<file path="src/rtl/hp1349a_cmd_seq.sv">
// Display command sequencer: pulls 16-bit command words from the bus FIFO,
// decodes plot/graph/text/set-condition and hands vectors or characters downstream.
module hp1349a_cmd_seq (
  input  logic        clk,
  input  logic        rst,
  input  logic        fifo_empty,
  output logic        fifo_read_en,
  input  logic [15:0] fifo_read_data,
  output logic        vec_valid,
  input  logic        vec_ready,
  output logic [10:0] vec_x,
  output logic [10:0] vec_y,
  output logic        vec_draw,
  output logic        chr_valid,
  input  logic        chr_ready,
  output logic [7:0]  chr_code,
  output logic [3:0]  chr_size,
  output logic        clr_pulse,
  output logic        busy
);

  localparam int unsigned CMD_W   = 15;
  localparam int unsigned COORD_W = 11;
  localparam int unsigned CODE_W  = 8;
  localparam int unsigned SIZE_W  = 4;

  typedef enum logic [2:0] {
    ST_IDLE,
    ST_FETCH,
    ST_DECODE,
    ST_VEC_WAIT,
    ST_CHR_WAIT
  } state_t;

  state_t               state_q, state_d;
  logic [CMD_W-1:0]     cmd_q, cmd_d;
  logic [COORD_W-1:0]   pend_x_q, pend_x_d;
  logic [COORD_W-1:0]   graph_x_q, graph_x_d;
  logic [COORD_W-1:0]   graph_step_q, graph_step_d;
  logic [COORD_W-1:0]   vec_x_q, vec_x_d;
  logic [COORD_W-1:0]   vec_y_q, vec_y_d;
  logic                 vec_draw_q, vec_draw_d;
  logic                 vec_valid_q, vec_valid_d;
  logic                 is_graph_q, is_graph_d;
  logic [CODE_W-1:0]    chr_code_q, chr_code_d;
  logic [SIZE_W-1:0]    chr_size_q, chr_size_d;
  logic                 chr_valid_q, chr_valid_d;
  logic                 clr_pulse_q, clr_pulse_d;

  // Bit 15 of the command word carries no meaning for this block.
  logic unused_bit15;
  assign unused_bit15 = fifo_read_data[15];

  always_ff @(posedge clk) begin
    if (rst) begin
      state_q      <= ST_IDLE;
      cmd_q        <= '0;
      pend_x_q     <= '0;
      graph_x_q    <= '0;
      graph_step_q <= COORD_W'(1);
      vec_x_q      <= '0;
      vec_y_q      <= '0;
      vec_draw_q   <= 1'b0;
      vec_valid_q  <= 1'b0;
      is_graph_q   <= 1'b0;
      chr_code_q   <= '0;
      chr_size_q   <= '0;
      chr_valid_q  <= 1'b0;
      clr_pulse_q  <= 1'b0;
    end else begin
      state_q      <= state_d;
      cmd_q        <= cmd_d;
      pend_x_q     <= pend_x_d;
      graph_x_q    <= graph_x_d;
      graph_step_q <= graph_step_d;
      vec_x_q      <= vec_x_d;
      vec_y_q      <= vec_y_d;
      vec_draw_q   <= vec_draw_d;
      vec_valid_q  <= vec_valid_d;
      is_graph_q   <= is_graph_d;
      chr_code_q   <= chr_code_d;
      chr_size_q   <= chr_size_d;
      chr_valid_q  <= chr_valid_d;
      clr_pulse_q  <= clr_pulse_d;
    end
  end

  // Next-state, decode and handshake logic.
  always_comb begin
    state_d      = state_q;
    cmd_d        = cmd_q;
    pend_x_d     = pend_x_q;
    graph_x_d    = graph_x_q;
    graph_step_d = graph_step_q;
    vec_x_d      = vec_x_q;
    vec_y_d      = vec_y_q;
    vec_draw_d   = vec_draw_q;
    vec_valid_d  = vec_valid_q;
    is_graph_d   = is_graph_q;
    chr_code_d   = chr_code_q;
    chr_size_d   = chr_size_q;
    chr_valid_d  = chr_valid_q;
    clr_pulse_d  = 1'b0;
    fifo_read_en = 1'b0;

    case (state_q)
      ST_IDLE: begin
        // Read strobe is gated by rst so a reset cycle never pops a word.
        if (!fifo_empty && !rst) begin
          fifo_read_en = 1'b1;
          state_d      = ST_FETCH;
        end
      end
      ST_FETCH: begin
        cmd_d   = fifo_read_data[CMD_W-1:0];
        state_d = ST_DECODE;
      end
      ST_DECODE: begin
        state_d = ST_IDLE;
        case (cmd_q[14:13])
          2'b00: begin
            if (!cmd_q[12]) begin
              pend_x_d = cmd_q[10:0];
            end else begin
              vec_x_d     = pend_x_q;
              vec_y_d     = cmd_q[10:0];
              vec_draw_d  = cmd_q[11];
              vec_valid_d = 1'b1;
              is_graph_d  = 1'b0;
              state_d     = ST_VEC_WAIT;
            end
          end
          2'b01: begin
            vec_x_d     = graph_x_q;
            vec_y_d     = cmd_q[10:0];
            vec_draw_d  = 1'b1;
            vec_valid_d = 1'b1;
            is_graph_d  = 1'b1;
            state_d     = ST_VEC_WAIT;
          end
          2'b10: begin
            chr_code_d  = cmd_q[7:0];
            chr_valid_d = 1'b1;
            state_d     = ST_CHR_WAIT;
          end
          default: begin
            case (cmd_q[12:11])
              2'b00:   graph_step_d = cmd_q[10:0];
              2'b01:   graph_x_d    = '0;
              2'b10:   chr_size_d   = cmd_q[3:0];
              default: clr_pulse_d  = 1'b1;
            endcase
          end
        endcase
      end
      ST_VEC_WAIT: begin
        if (vec_ready) begin
          vec_valid_d = 1'b0;
          state_d     = ST_IDLE;
          // Graph X advances only once the point is accepted; wraps at 11 bits.
          if (is_graph_q) graph_x_d = graph_x_q + graph_step_q;
        end
      end
      ST_CHR_WAIT: begin
        if (chr_ready) begin
          chr_valid_d = 1'b0;
          state_d     = ST_IDLE;
        end
      end
      default: state_d = ST_IDLE;
    endcase
  end

  assign vec_valid = vec_valid_q;
  assign vec_x     = vec_x_q;
  assign vec_y     = vec_y_q;
  assign vec_draw  = vec_draw_q;
  assign chr_valid = chr_valid_q;
  assign chr_code  = chr_code_q;
  assign chr_size  = chr_size_q;
  assign clr_pulse = clr_pulse_q;
  assign busy      = (state_q != ST_IDLE);

endmodule

</file>
<file path="config.mk">
export PLATFORM = asap7
export DESIGN_NAME = hp1349a_cmd_seq
export DESIGN_NICKNAME = d
export VERILOG_FILES = /design/src/rtl/hp1349a_cmd_seq.sv
export SDC_FILE = /design/constraint.sdc
export NUM_CORES = 1
export LEC_CHECK = 0
export BUFFER_PORTS_ARGS = -buffer_cell BUFx2_ASAP7_75t_R
export CAP_MARGIN = 20
export CORE_MARGIN = 1
export CORE_UTILIZATION = 60
export CORNER = WC
export CTS_BUF_LIST = BUFx8_ASAP7_75t_R
export DETAILED_ROUTE_END_ITERATION = 8
export HOLD_SLACK_MARGIN = 2.0
export MAX_ROUTING_LAYER = M5
export PLACE_DENSITY = 0.95
export SLEW_MARGIN = 40
export SYNTH_ARGS = -nofsm -noshare
export SYNTH_HDL_FRONTEND = slang
export SYNTH_SLANG_ARGS = --single-unit
</file>
<file path="constraint.sdc">
# times in ps, capacitances in fF
create_clock -name clk -period 871 [get_ports clk]
set_input_delay 43.55 -clock clk [delete_from_list [all_inputs] [get_ports clk]]
set_output_delay 43.55 -clock clk [all_outputs]
set_load 10 [all_outputs]
</file>
# Word-level counts from Yosys, hierarchy flattened
# Cells that the tools add are included.
# word_totals
reg_bits	90
input_bits	21
out_inout_bits	40
wordCells	87
# classes
addsub	1
n_eq_ne	18
mux	29
n_bitwise	3
reduce_logical	22
# op_table
operator	count
$mux 11	6
$pmux 11 s2	3
$reduce_and 3->1	6
$ne 2x2->1 const B	8
$pmux 3 s5	1
$add 11x11->11	1
$pmux 1 s2	5
$mux 1	9
$mux 3	3
$pmux 3 s3	1
$eq 3x2->1 const B	2
$ne 3x3->1 const B	2
$reduce_bool 2->1	3
$reduce_or 3->1	2
$reduce_and 5->1	1
$reduce_or 5->1	1
$eq 2x1->1 const B	2
$eq 2x2->1 const B	2
$logic_not 2->1	2
$reduce_and 4->1	1
$eq 3x1->1 const B	1
$eq 3x3->1 const B	1
$logic_not 3->1	1
$not 1->1	3
other kinds (5)	6

# Longest topological paths before layout
# Gate-level depths: netlist of the first run.
# depth
word_depth	4
depth_mapped	9

# Worst setup path before layout of the first run
# No wires, ideal clock.
# synth_timing
path_kind	flip-flop to flip-flop
startpoint	register cmd_q[14]
endpoint	register graph_x_q[9]
t_arrival_ps	415.4
required_ps	842.2
slack_ps	426.8
path_stages_with_launch	7
path_buffers	0
period_less_slack_ps	444.2
cell_sequence	DFFHQNx1 -> OR2x2 -> OR5x1 -> AOI22x1 -> AND2x4 -> AND4x1 -> OA31x2
# synth_via
elab_chain_len	4
elab_cells_between_ends	6
cone_classes	eq/ne (3); reduce/logical (3)
# synth_rtl
item	line_no	text
start: declaration	36	logic [CMD_W-1:0] cmd_q, cmd_d;
start signal: assignment	72	cmd_q <= cmd_d;
$eq 2x2->1 (tied with other cells)	120	case (cmd_q[14:13])
$reduce_or 3->1 (no source line) *	-	
$ne 2x2->1 (no source line) *	-	
$reduce_and 5->1 (no source line) *	-	
end signal: assignment	74	graph_x_q <= graph_x_d;
end: declaration	38	logic [COORD_W-1:0] graph_x_q, graph_x_d;
# Every way passes the cells marked *; elsewhere a longest branch is shown, timed or not.
# A chain may end at the register's enable or synchronous reset.

# Worst setup path after layout of the first run
# Same ends and word-level chain as after synthesis.

==> flow_summary.toml, run 1 <==
[power]
p_per_area_nw_per_um2 = 2650
leakagePower_nw = 1020
max-vdd-ir-drop_mv = 1.14
p_total_uw = 190

[cells_and_area]
multi_input_area_um2 = 32.5
seq_area_um2 = 26.2
diodes = 0
stdcell_area_um2 = 71.7
n_fill_cell = 500
drive_gt1_share_pct = 44.3
area_delta_synth_final_pct = 4.48
final_net_count = 559
stdcell_count = 620

[global_routing]
grt.overflow.total = 0
grt_max_degree = 37
grt_pass1_wl_um = 1980
grt_pass1_vias = 4227
grtUsageTotal_pct = 12.1

[placed_design]
place_area_um2 = 69.2
dpl.hpwl_um = 885
gp_congestion = 0.640
io_buffers = 59
pre_cts_ws_ps = 356
placedCellCount = 602

[timing]
slew_viol_final = 0
grt_setup_unrepaired = "no"
tightest_slew_ps = 178
finalHoldViolCount = 0
max-slew-margin-rel_pct = 44.4
fin_crit_ps = 517
finalSetupTns_ps = 0
fmax_mhz = 1940
setup_viol_count_final = 0
finalCritPeriodShare_pct = 59.3
fin_skew_ps = 5.12
layout_setup_ws_ps = 354

[clock_tree]
cts_setup_buffers = 0
cts_tree = "done"
htree_levels = 3
clock-sinks = 90
clkSlewWorstSetupHoldPaths_ps = 28
cts_buffer_depth = 2
cts_resized = 0
cts-hold-fix-buffers = 0
cts_root_buf = "BUFx8"
clk_latency_ps = 79
cts_made_buffers = 9

[drt]
ant_nets = 0
vias = 4534
drcViolationCount = 0
wl_um = 1220
drt-initial-drc-count = 207
post_drt_wl_per_cell_um = 1.96
drt-pass1-iter-count = 4
avgViaCountPerCell = 7.31

[logic_synthesis]
ys_types = 34
synth_most_common_cell = "DFFHQNx1"
synthSimpleGateAreaFrac_pct = 17.4
synth_top_area_cell = "DFFHQNx1"
ys.flop_type = "DFFHQNx1"
synth_seq_area_share_pct = 38.2
yosys-top-cells-area = "DFFHQNx1, OA211x2, BUFx2, NAND2x1, INVx1"
synth.top_cells.by_count = "DFFHQNx1, BUFx2, OA211x2"
syn_nets = 571
synth_xor_area_share_pct = 3.27
synth_compound_area_share_pct = 25.3
synth_warnings = 1
netlist.area_leader.share_pct = 38.2
synth-seq-cells = 90
synth_comb_area_leader = "compound AO/OA/AOI/OAI gates"
syn-cell-area_um2 = 68.7
async_flop_share_pct = 0
syn_avg_cell_area_um2 = 0.125
syn-instance-count = 549
synth_fa_ha_area_share_pct = 1.25

[critical_path]
timing.rr.start = "cmd_q[14]$_SDFFE_PP0P_"
setup.worst_path.end_class = "flip-flop"
cp.required_ps = 931
r2r_slack_ps = 354
cp-start-kind = "flip-flop"
path_class = "reg2reg"
r2r_end = "graph_x_q[9]$_SDFFE_PP0P_"
worstPathArrival_ps = 576
r2r_cells = 6
path_max_fanout = 16

[die]
die_y_um = 12.7
core_area_um2 = 112
num_rows = 39
io-pin-count = 61
dieWidth_um = 12.7
start_util_pct = 61.3
die_area_um2 = 161

[job]
maxCapViolations = 0

[run_status]
status = "finished clean"

[min_path]
hold_end = "vec_x[10]$_SDFFE_PP0P_"
holdCritStartpoint = "rst"
hp-class = "in2reg"
hold_path_depth = 2
==> cell families (layout without fill, tap and decap cells) <==
| logic type | after synthesis | count (layout) |
|---|---|---|
| buf+inv | 161 | 154 |
| fa+ha+maj | 6 | 6 |
| xor+xnor | 14 | 14 |
| compound gates | 144 | 144 |
| flops | 90 | 90 |
| simple gates | 134 | 134 |
==> registers in the layout (all words and copies together), names as in the netlist <==
name          flops
vec_valid         1
is_graph_q        1
cmd_q            15
graph_step_q     11
chr_size          4
state_q           3
clr_pulse         1
chr_code          8
graph_x_q        11
vec_x            11
chr_valid         1
pend_x_q         11
vec_y            11
vec_draw          1
==> critical path, stage by stage, from the launching register on <==
cell and delay (ps):
DFFHQNx1 143, OR2x2 64, OR5x1 81, AOI22x1 67, AND2x4 54, AND4x1 45
OA31x2 43
==> layout by cell type, fill, tap and decap left out, types with 10 or more instances in the layout <==
cell type	n
DFFHQNx1	90
OA211x2	72
INVx1	67
BUFx2	61
NAND2x1	59
OR2x2	26
AO21x1	18
OA21x2	15
XOR2x2	12
AOI211x1	11
NOR2x1	10
AND2x2	10
BUFx8	10
==> how the worst max path moves through the flow <==
stage	start	endpoint	slack, ps	cells past startpoint
3_5_place_dp	cmd_q[14]$_SDFFE_PP0P_	graph_x_q[9]$_SDFFE_PP0P_	356	6
5_1_grt	cmd_q[14]$_SDFFE_PP0P_	graph_x_q[9]$_SDFFE_PP0P_	338	6
4_1_cts	cmd_q[14]$_SDFFE_PP0P_	graph_x_q[9]$_SDFFE_PP0P_	351	6
6_report	cmd_q[14]$_SDFFE_PP0P_	graph_x_q[9]$_SDFFE_PP0P_	354	6
3_3_place_gp	cmd_q[14]$_SDFFE_PP0P_	graph_x_q[9]$_SDFFE_PP0P_	365	6
2_1_floorplan	cmd_q[14]$_SDFFE_PP0P_	graph_x_q[9]$_SDFFE_PP0P_	427	6
==> cell type report <==
class,count,share of cell area [%]
clock buffer,10,2.44
clock inverter,6,0.711
inverter,68,4.19
multi-input combinational,298,45.3
sequential,90,36.6
tap,78,3.17
timing repair buffer,70,7.62
==> layer usage <==
layer  track usage [%]  wire, µm
M2                21.2       436
M3                18.5       600
M4                2.56       135
M5                3.13        45
M6                   -         0
M7                   -         0
==> per-stage QoR <==
stage	hold WS (ps)	util, %
4_1_cts	41.8	63.8
6_report	43.1	64.0
2_1_floorplan	80.1	-
5_1_grt	41.5	64.0
3_3_place_gp	82.1	61.1
3_5_place_dp	85.7	61.7
==> report_power, final <==
| part | internal, mW | leakage, nW | switching [mW] |
|---|---|---|---|
| sequential | 0.101 | 230 | 0.00263 |
| clock | 0.0332 | 41.1 | 0.0346 |
| combinational | 0.00710 | 748 | 0.0107 |
| total | 0.141 | 1020 | 0.0479 |
Note: power is estimated with default switching activity, not from simulation.
==> run 2, diff against run 1 <==
--- a/config.mk
+++ b/config.mk
@@ -8,13 +8,13 @@
 export BUFFER_PORTS_ARGS = -buffer_cell BUFx2_ASAP7_75t_R
 export CAP_MARGIN = 20
 export CORE_MARGIN = 1
-export CORE_UTILIZATION = 60
+export CORE_UTILIZATION = 55
 export CORNER = WC
 export CTS_BUF_LIST = BUFx8_ASAP7_75t_R
 export DETAILED_ROUTE_END_ITERATION = 8
 export HOLD_SLACK_MARGIN = 2.0
 export MAX_ROUTING_LAYER = M5
-export PLACE_DENSITY = 0.95
+export PLACE_DENSITY = 0.92
 export SLEW_MARGIN = 40
 export SYNTH_ARGS = -nofsm -noshare
 export SYNTH_HDL_FRONTEND = slang
==> constraint.sdc (replaced) <==
# times in ps, capacitances in fF
create_clock -name clk -period 475 [get_ports clk]
set_input_delay 23.75 -clock clk [delete_from_list [all_inputs] [get_ports clk]]
set_output_delay 23.75 -clock clk [all_outputs]
set_load 10 [all_outputs]
==> run 2 against run 1 <==
Effect of this change: design area up 0.93%; cell count up 1.9%; clock skew down 0.13 ps; non-clock buffer count up 8; sequential share of layout area down 0.34 points; largest power group unchanged; die area up 7.6%; worst setup slack worse by 340 ps.
==> flow_summary.toml, run 2 (same netlist as run 1, synthesis figures left out) <==
[run_status]
status = "finished clean"

[timing]
slew_viol_final = 0
setup_viol_count_final = 0
tightest_slew_ps = 171
fin_skew_ps = 5.00
fin_crit_ps = 458
grt_setup_unrepaired = "no"
fmax_mhz = 2180
holdWs_ps = 14.8
finalHoldViolCount = 0
max-slew-margin-rel_pct = 46.7
finalSetupTns_ps = 0
finalCritPeriodShare_pct = 96.4

[cells_and_area]
layout_commonest_cell = "DFFHQNx1"
stdcell_count = 632
final_util_pct = 58.8
diodes = 0
area_delta_synth_final_pct = 5.46
largest_register = "cmd_q"
final_net_count = 567
drive_gt1_share_pct = 45.1
most-common-layout-cells = "DFFHQNx1, OA211x2, BUFx2, INVx1, NAND2x1"
largest_reg_flops = 15

[min_path]
hp-class = "in2reg"
hold_path_depth = 3

[global_routing]
grt_pass1_wl_um = 1960
grt_max_degree = 62
grt.overflow.total = 0
grtUsageTotal_pct = 11.1
grt_pass1_vias = 4207

[die]
start_util_pct = 55.8
core_area_um2 = 123
io-pin-count = 61
num_rows = 41
die_y_um = 13.2
die_area_um2 = 174
dieWidth_um = 13.2

[power]
max-vdd-ir-drop_mv = 2.06
leakagePower_nw = 1030
p_per_area_nw_per_um2 = 4870
p_total_uw = 353

[critical_path]
path_max_fanout = 8
r2r_slack_ps = 17
path_class = "reg2reg"
cp-start-kind = "flip-flop"
slowest_stage = "DFFHQNx1"
critical_path_depth = 8
worstPathArrival_ps = 528
setup.worst_path.end_class = "flip-flop"
cp.required_ps = 545
worstPathCellList = "BUFx3 -> INVx1 -> OR4x1 -> AOI22x1 -> BUFx2 -> OR2x2 -> OA31x2 -> OAI22x1"
slowest_delay_ps = 104
cp_top_family = "buffers and inverters"
r2r_cells = 8
path_buf_inv = 3

[drt]
vias = 4434
drt-initial-drc-count = 182
wl_um = 1200
drcViolationCount = 0
avgViaCountPerCell = 7.02
post_drt_wl_per_cell_um = 1.90
ant_nets = 0
drt-pass1-iter-count = 4

[placed_design]
placedCellCount = 615
gp_congestion = 0.652
dpl.hpwl_um = 894
io_buffers = 59

[clock_tree]
clk_latency_ps = 79
htree_levels = 3
cts_made_buffers = 9
cts_buffer_depth = 2
cts-hold-fix-buffers = 1
clkSlewWorstSetupHoldPaths_ps = 26
clock-sinks = 90
cts_root_buf = "BUFx8"
cts_tree = "done"
cts_resized = 0
cts_setup_buffers = 0

[job]
maxCapViolations = 0
run 2: cell type report:
cell class | instances | area, µm²
sequential | 90 | 26.2
inverter | 68 | 2.99
fill | 570 | 50.7
tap | 82 | 2.39
clock buffer | 11 | 1.92
clock inverter | 5 | 0.452
timing repair buffer | 78 | 5.92
multi-input combinational | 298 | 32.5
run 2: path summary, 6_finish.rpt:
path	start	end
max reg2reg	state_q[2]$_SDFFE_PP0P_	graph_x_q[7]$_SDFFE_PP0P_
min	rst	graph_x_q[0]$_SDFFE_PP0P_
max	state_q[2]$_SDFFE_PP0P_	graph_x_q[7]$_SDFFE_PP0P_
min reg2reg	vec_x[5]$_SDFFE_PP0P_	vec_x[5]$_SDFFE_PP0P_
run 2: metal layers:
layer,vias to the layer above,GRT usage [%],wire (µm)
M1,1772,-,-
M2,2316,19.6,471
M3,302,16.9,575
M4,44,2.54,118
M5,0,2.54,35
M6,0,-,0
M7,-,-,0
run 2: worst min-delay path, delay by kind of cell:
kind	cells	cell delay [ps]
buffers and inverters	2	67
AOI/OAI and AO/OA	1	22
run 2: per-stage QoR:
step / worst slack (ps) / area (µm²)
2_1_floorplan: 30.8 / 68.7
3_3_place_gp: 40.6 / 69.5
3_5_place_dp: 28.3 / 70.0
4_1_cts: 21.8 / 72.4
5_1_grt: 8.29 / 72.4
6_report: 17.3 / 72.4
run 2: report_power, final:
group / total, mW / internal [mW] / switching [mW] / leakage [nW]
Sequential: 0.188 / 0.184 / 0.00357 / 230
Combinational: 0.0350 / 0.0135 / 0.0208 / 753
Clock: 0.129 / 0.0659 / 0.0634 / 43.7
Total: 0.353 / 0.264 / 0.0877 / 1030
==> run 3, diff against run 2 <==
--- a/config.mk
+++ b/config.mk
@@ -5,7 +5,7 @@
 export SDC_FILE = /design/constraint.sdc
 export NUM_CORES = 1
 export LEC_CHECK = 0
-export BUFFER_PORTS_ARGS = -buffer_cell BUFx2_ASAP7_75t_R
+export BUFFER_PORTS_ARGS = -buffer_cell BUFx4_ASAP7_75t_R
 export CAP_MARGIN = 20
 export CORE_MARGIN = 1
 export CORE_UTILIZATION = 55
==> run 3 against run 2 <==
Effect of this change: fmax increased by 0.79%; combinational power increased by 5%; worst setup slack improved by 3.6 ps; critical path depth decreased by 1; routed wire length increased by 1.2%; non-clock buffer count decreased by 2; critical path type unchanged; sequential power about the same; die area unchanged; global-route usage increased by 0.23 points; utilization increased by 1.1 points.
==> flow_summary.toml, run 3 (same netlist as run 1, synthesis figures left out) <==
[run_status]
status = "finished clean"

[die]
start_util_pct = 55.8
num_rows = 41
die_area_um2 = 174
die_y_um = 13.2
io-pin-count = 61
core_area_um2 = 123
dieWidth_um = 13.2

[placed_design]
placedCellCount = 613
gp_congestion = 0.630
dpl.hpwl_um = 899
io_buffers = 59
place_area_um2 = 71.3

[drt]
drt-pass1-iter-count = 4
vias = 4483
wl_um = 1220
drt-initial-drc-count = 166
ant_nets = 0
avgViaCountPerCell = 7.12
drcViolationCount = 0
post_drt_wl_per_cell_um = 1.93

[clock_tree]
clk_latency_ps = 78
cts_made_buffers = 9
htree_levels = 3
clock-sinks = 90
cts_resized = 0
cts_setup_buffers = 0
cts_tree = "done"
clkSlewWorstSetupHoldPaths_ps = 27
cts_root_buf = "BUFx8"
cts_buffer_depth = 2
cts-hold-fix-buffers = 1

[power]
p_per_area_nw_per_um2 = 4760
max-vdd-ir-drop_mv = 2.61
leakagePower_nw = 1100

[timing]
finalCritPeriodShare_pct = 95.6
fin_crit_ps = 454
fin_skew_ps = 5.33
grt_setup_unrepaired = "no"
slew_viol_final = 0
finalHoldViolCount = 0
tightest_slew_ps = 181
setup_viol_count_final = 0
max-slew-margin-rel_pct = 43.5
fmax_mhz = 2200
finalSetupTns_ps = 0

[critical_path]
setup.worst_path.end_class = "flip-flop"
cp_top_family = "simple AND/OR/NAND/NOR gates"
slowest_delay_ps = 102
cp-start-kind = "flip-flop"
cp.required_ps = 543
path_class = "reg2reg"
worstPathArrival_ps = 522
path_buf_inv = 1
path_max_fanout = 8
worstPathCellList = "OR2x2 -> OR5x1 -> AOI22x1 -> BUFx2 -> OR2x2 -> OA31x2 -> OAI22x1"
slowest_stage = "DFFHQNx1"
r2r_slack_ps = 21
cpMostUsedCell = "OR2x2"

[cells_and_area]
area_delta_synth_final_pct = 7.35
largest_reg_flops = 15
most-common-layout-cells = "DFFHQNx1, OA211x2, INVx1, NAND2x1, BUFx4"
layout_commonest_cell = "DFFHQNx1"
largest_register = "cmd_q"
diodes = 0
stdcell_area_um2 = 73.7
drive_gt1_share_pct = 44.5
multi_input_area_um2 = 32.5
stdcell_count = 630
n_fill_cell = 587
final_net_count = 565
seq_area_um2 = 26.2

[min_path]
hp-class = "in2reg"

[global_routing]
grt_max_degree = 28
grt_pass1_wl_um = 2010
grtUsageTotal_pct = 11.3
grt.overflow.total = 0
grt_pass1_vias = 4210

[job]
maxCapViolations = 0
-- run 3: layout make-up --
| cell class | instances | area share [%] |
|---|---|---|
| repair buffers | 76 | 9.91 |
| flip-flops and latches | 90 | 35.6 |
| inverters | 68 | 4.06 |
| multi-input cells | 298 | 44.1 |
| well taps | 82 | 3.24 |
| clock buffers | 11 | 2.61 |
| clock inverters | 5 | 0.495 |
-- run 3: report_power, final --
group          switching [mW]  total [mW]  internal (mW)
combinational          0.0208      0.0367         0.0151
sequential            0.00384       0.189          0.184
clock                  0.0609       0.126         0.0648
-- run 3: path summary, 6_finish.rpt --
path / endpoint / start / cells past startpoint
worst max-delay path: graph_x_q[7]$_SDFFE_PP0P_ / cmd_q[13]$_SDFFE_PP0P_ / 7
worst min-delay path: graph_x_q[0]$_SDFFE_PP0P_ / rst / 3
worst max register to register: graph_x_q[7]$_SDFFE_PP0P_ / cmd_q[13]$_SDFFE_PP0P_ / 7
worst min register to register: vec_x[10]$_SDFFE_PP0P_ / vec_x[10]$_SDFFE_PP0P_ / 1
-- run 3: metal layers --
metal | share of wire (%) | vias up | global-route usage (%) | wire length (µm)
M1 | - | 1768 | - | -
M2 | 39 | 2394 | 19.8 | 478
M3 | 48 | 271 | 17.3 | 587
M4 | 9.5 | 50 | 2.93 | 116
M5 | 2.7 | 0 | 2.38 | 33
M6 | 0 | 0 | - | 0
M7 | 0 | - | - | 0
-- run 3: tightest hold or removal path, delay by kind of cell --
| family | cells | cell delay, ps |
|---|---|---|
| buffers and inverters | 2 | 76 |
| AOI/OAI and AO/OA | 1 | 21 |
-- run 3: stage by stage --
step	hold WS (ps)	total power [mW]	utilization, %	setup slack [ps]
final	24.2	0.351	59.9	20.9
after detailed placement	84.6	0.231	57.9	30.6
after global routing	27.3	0.359	59.9	11.4
after floorplan	63.1	0.227	-	30.8
after CTS	24.7	0.351	59.9	23.9
after global placement	85.7	0.230	57.8	41.8
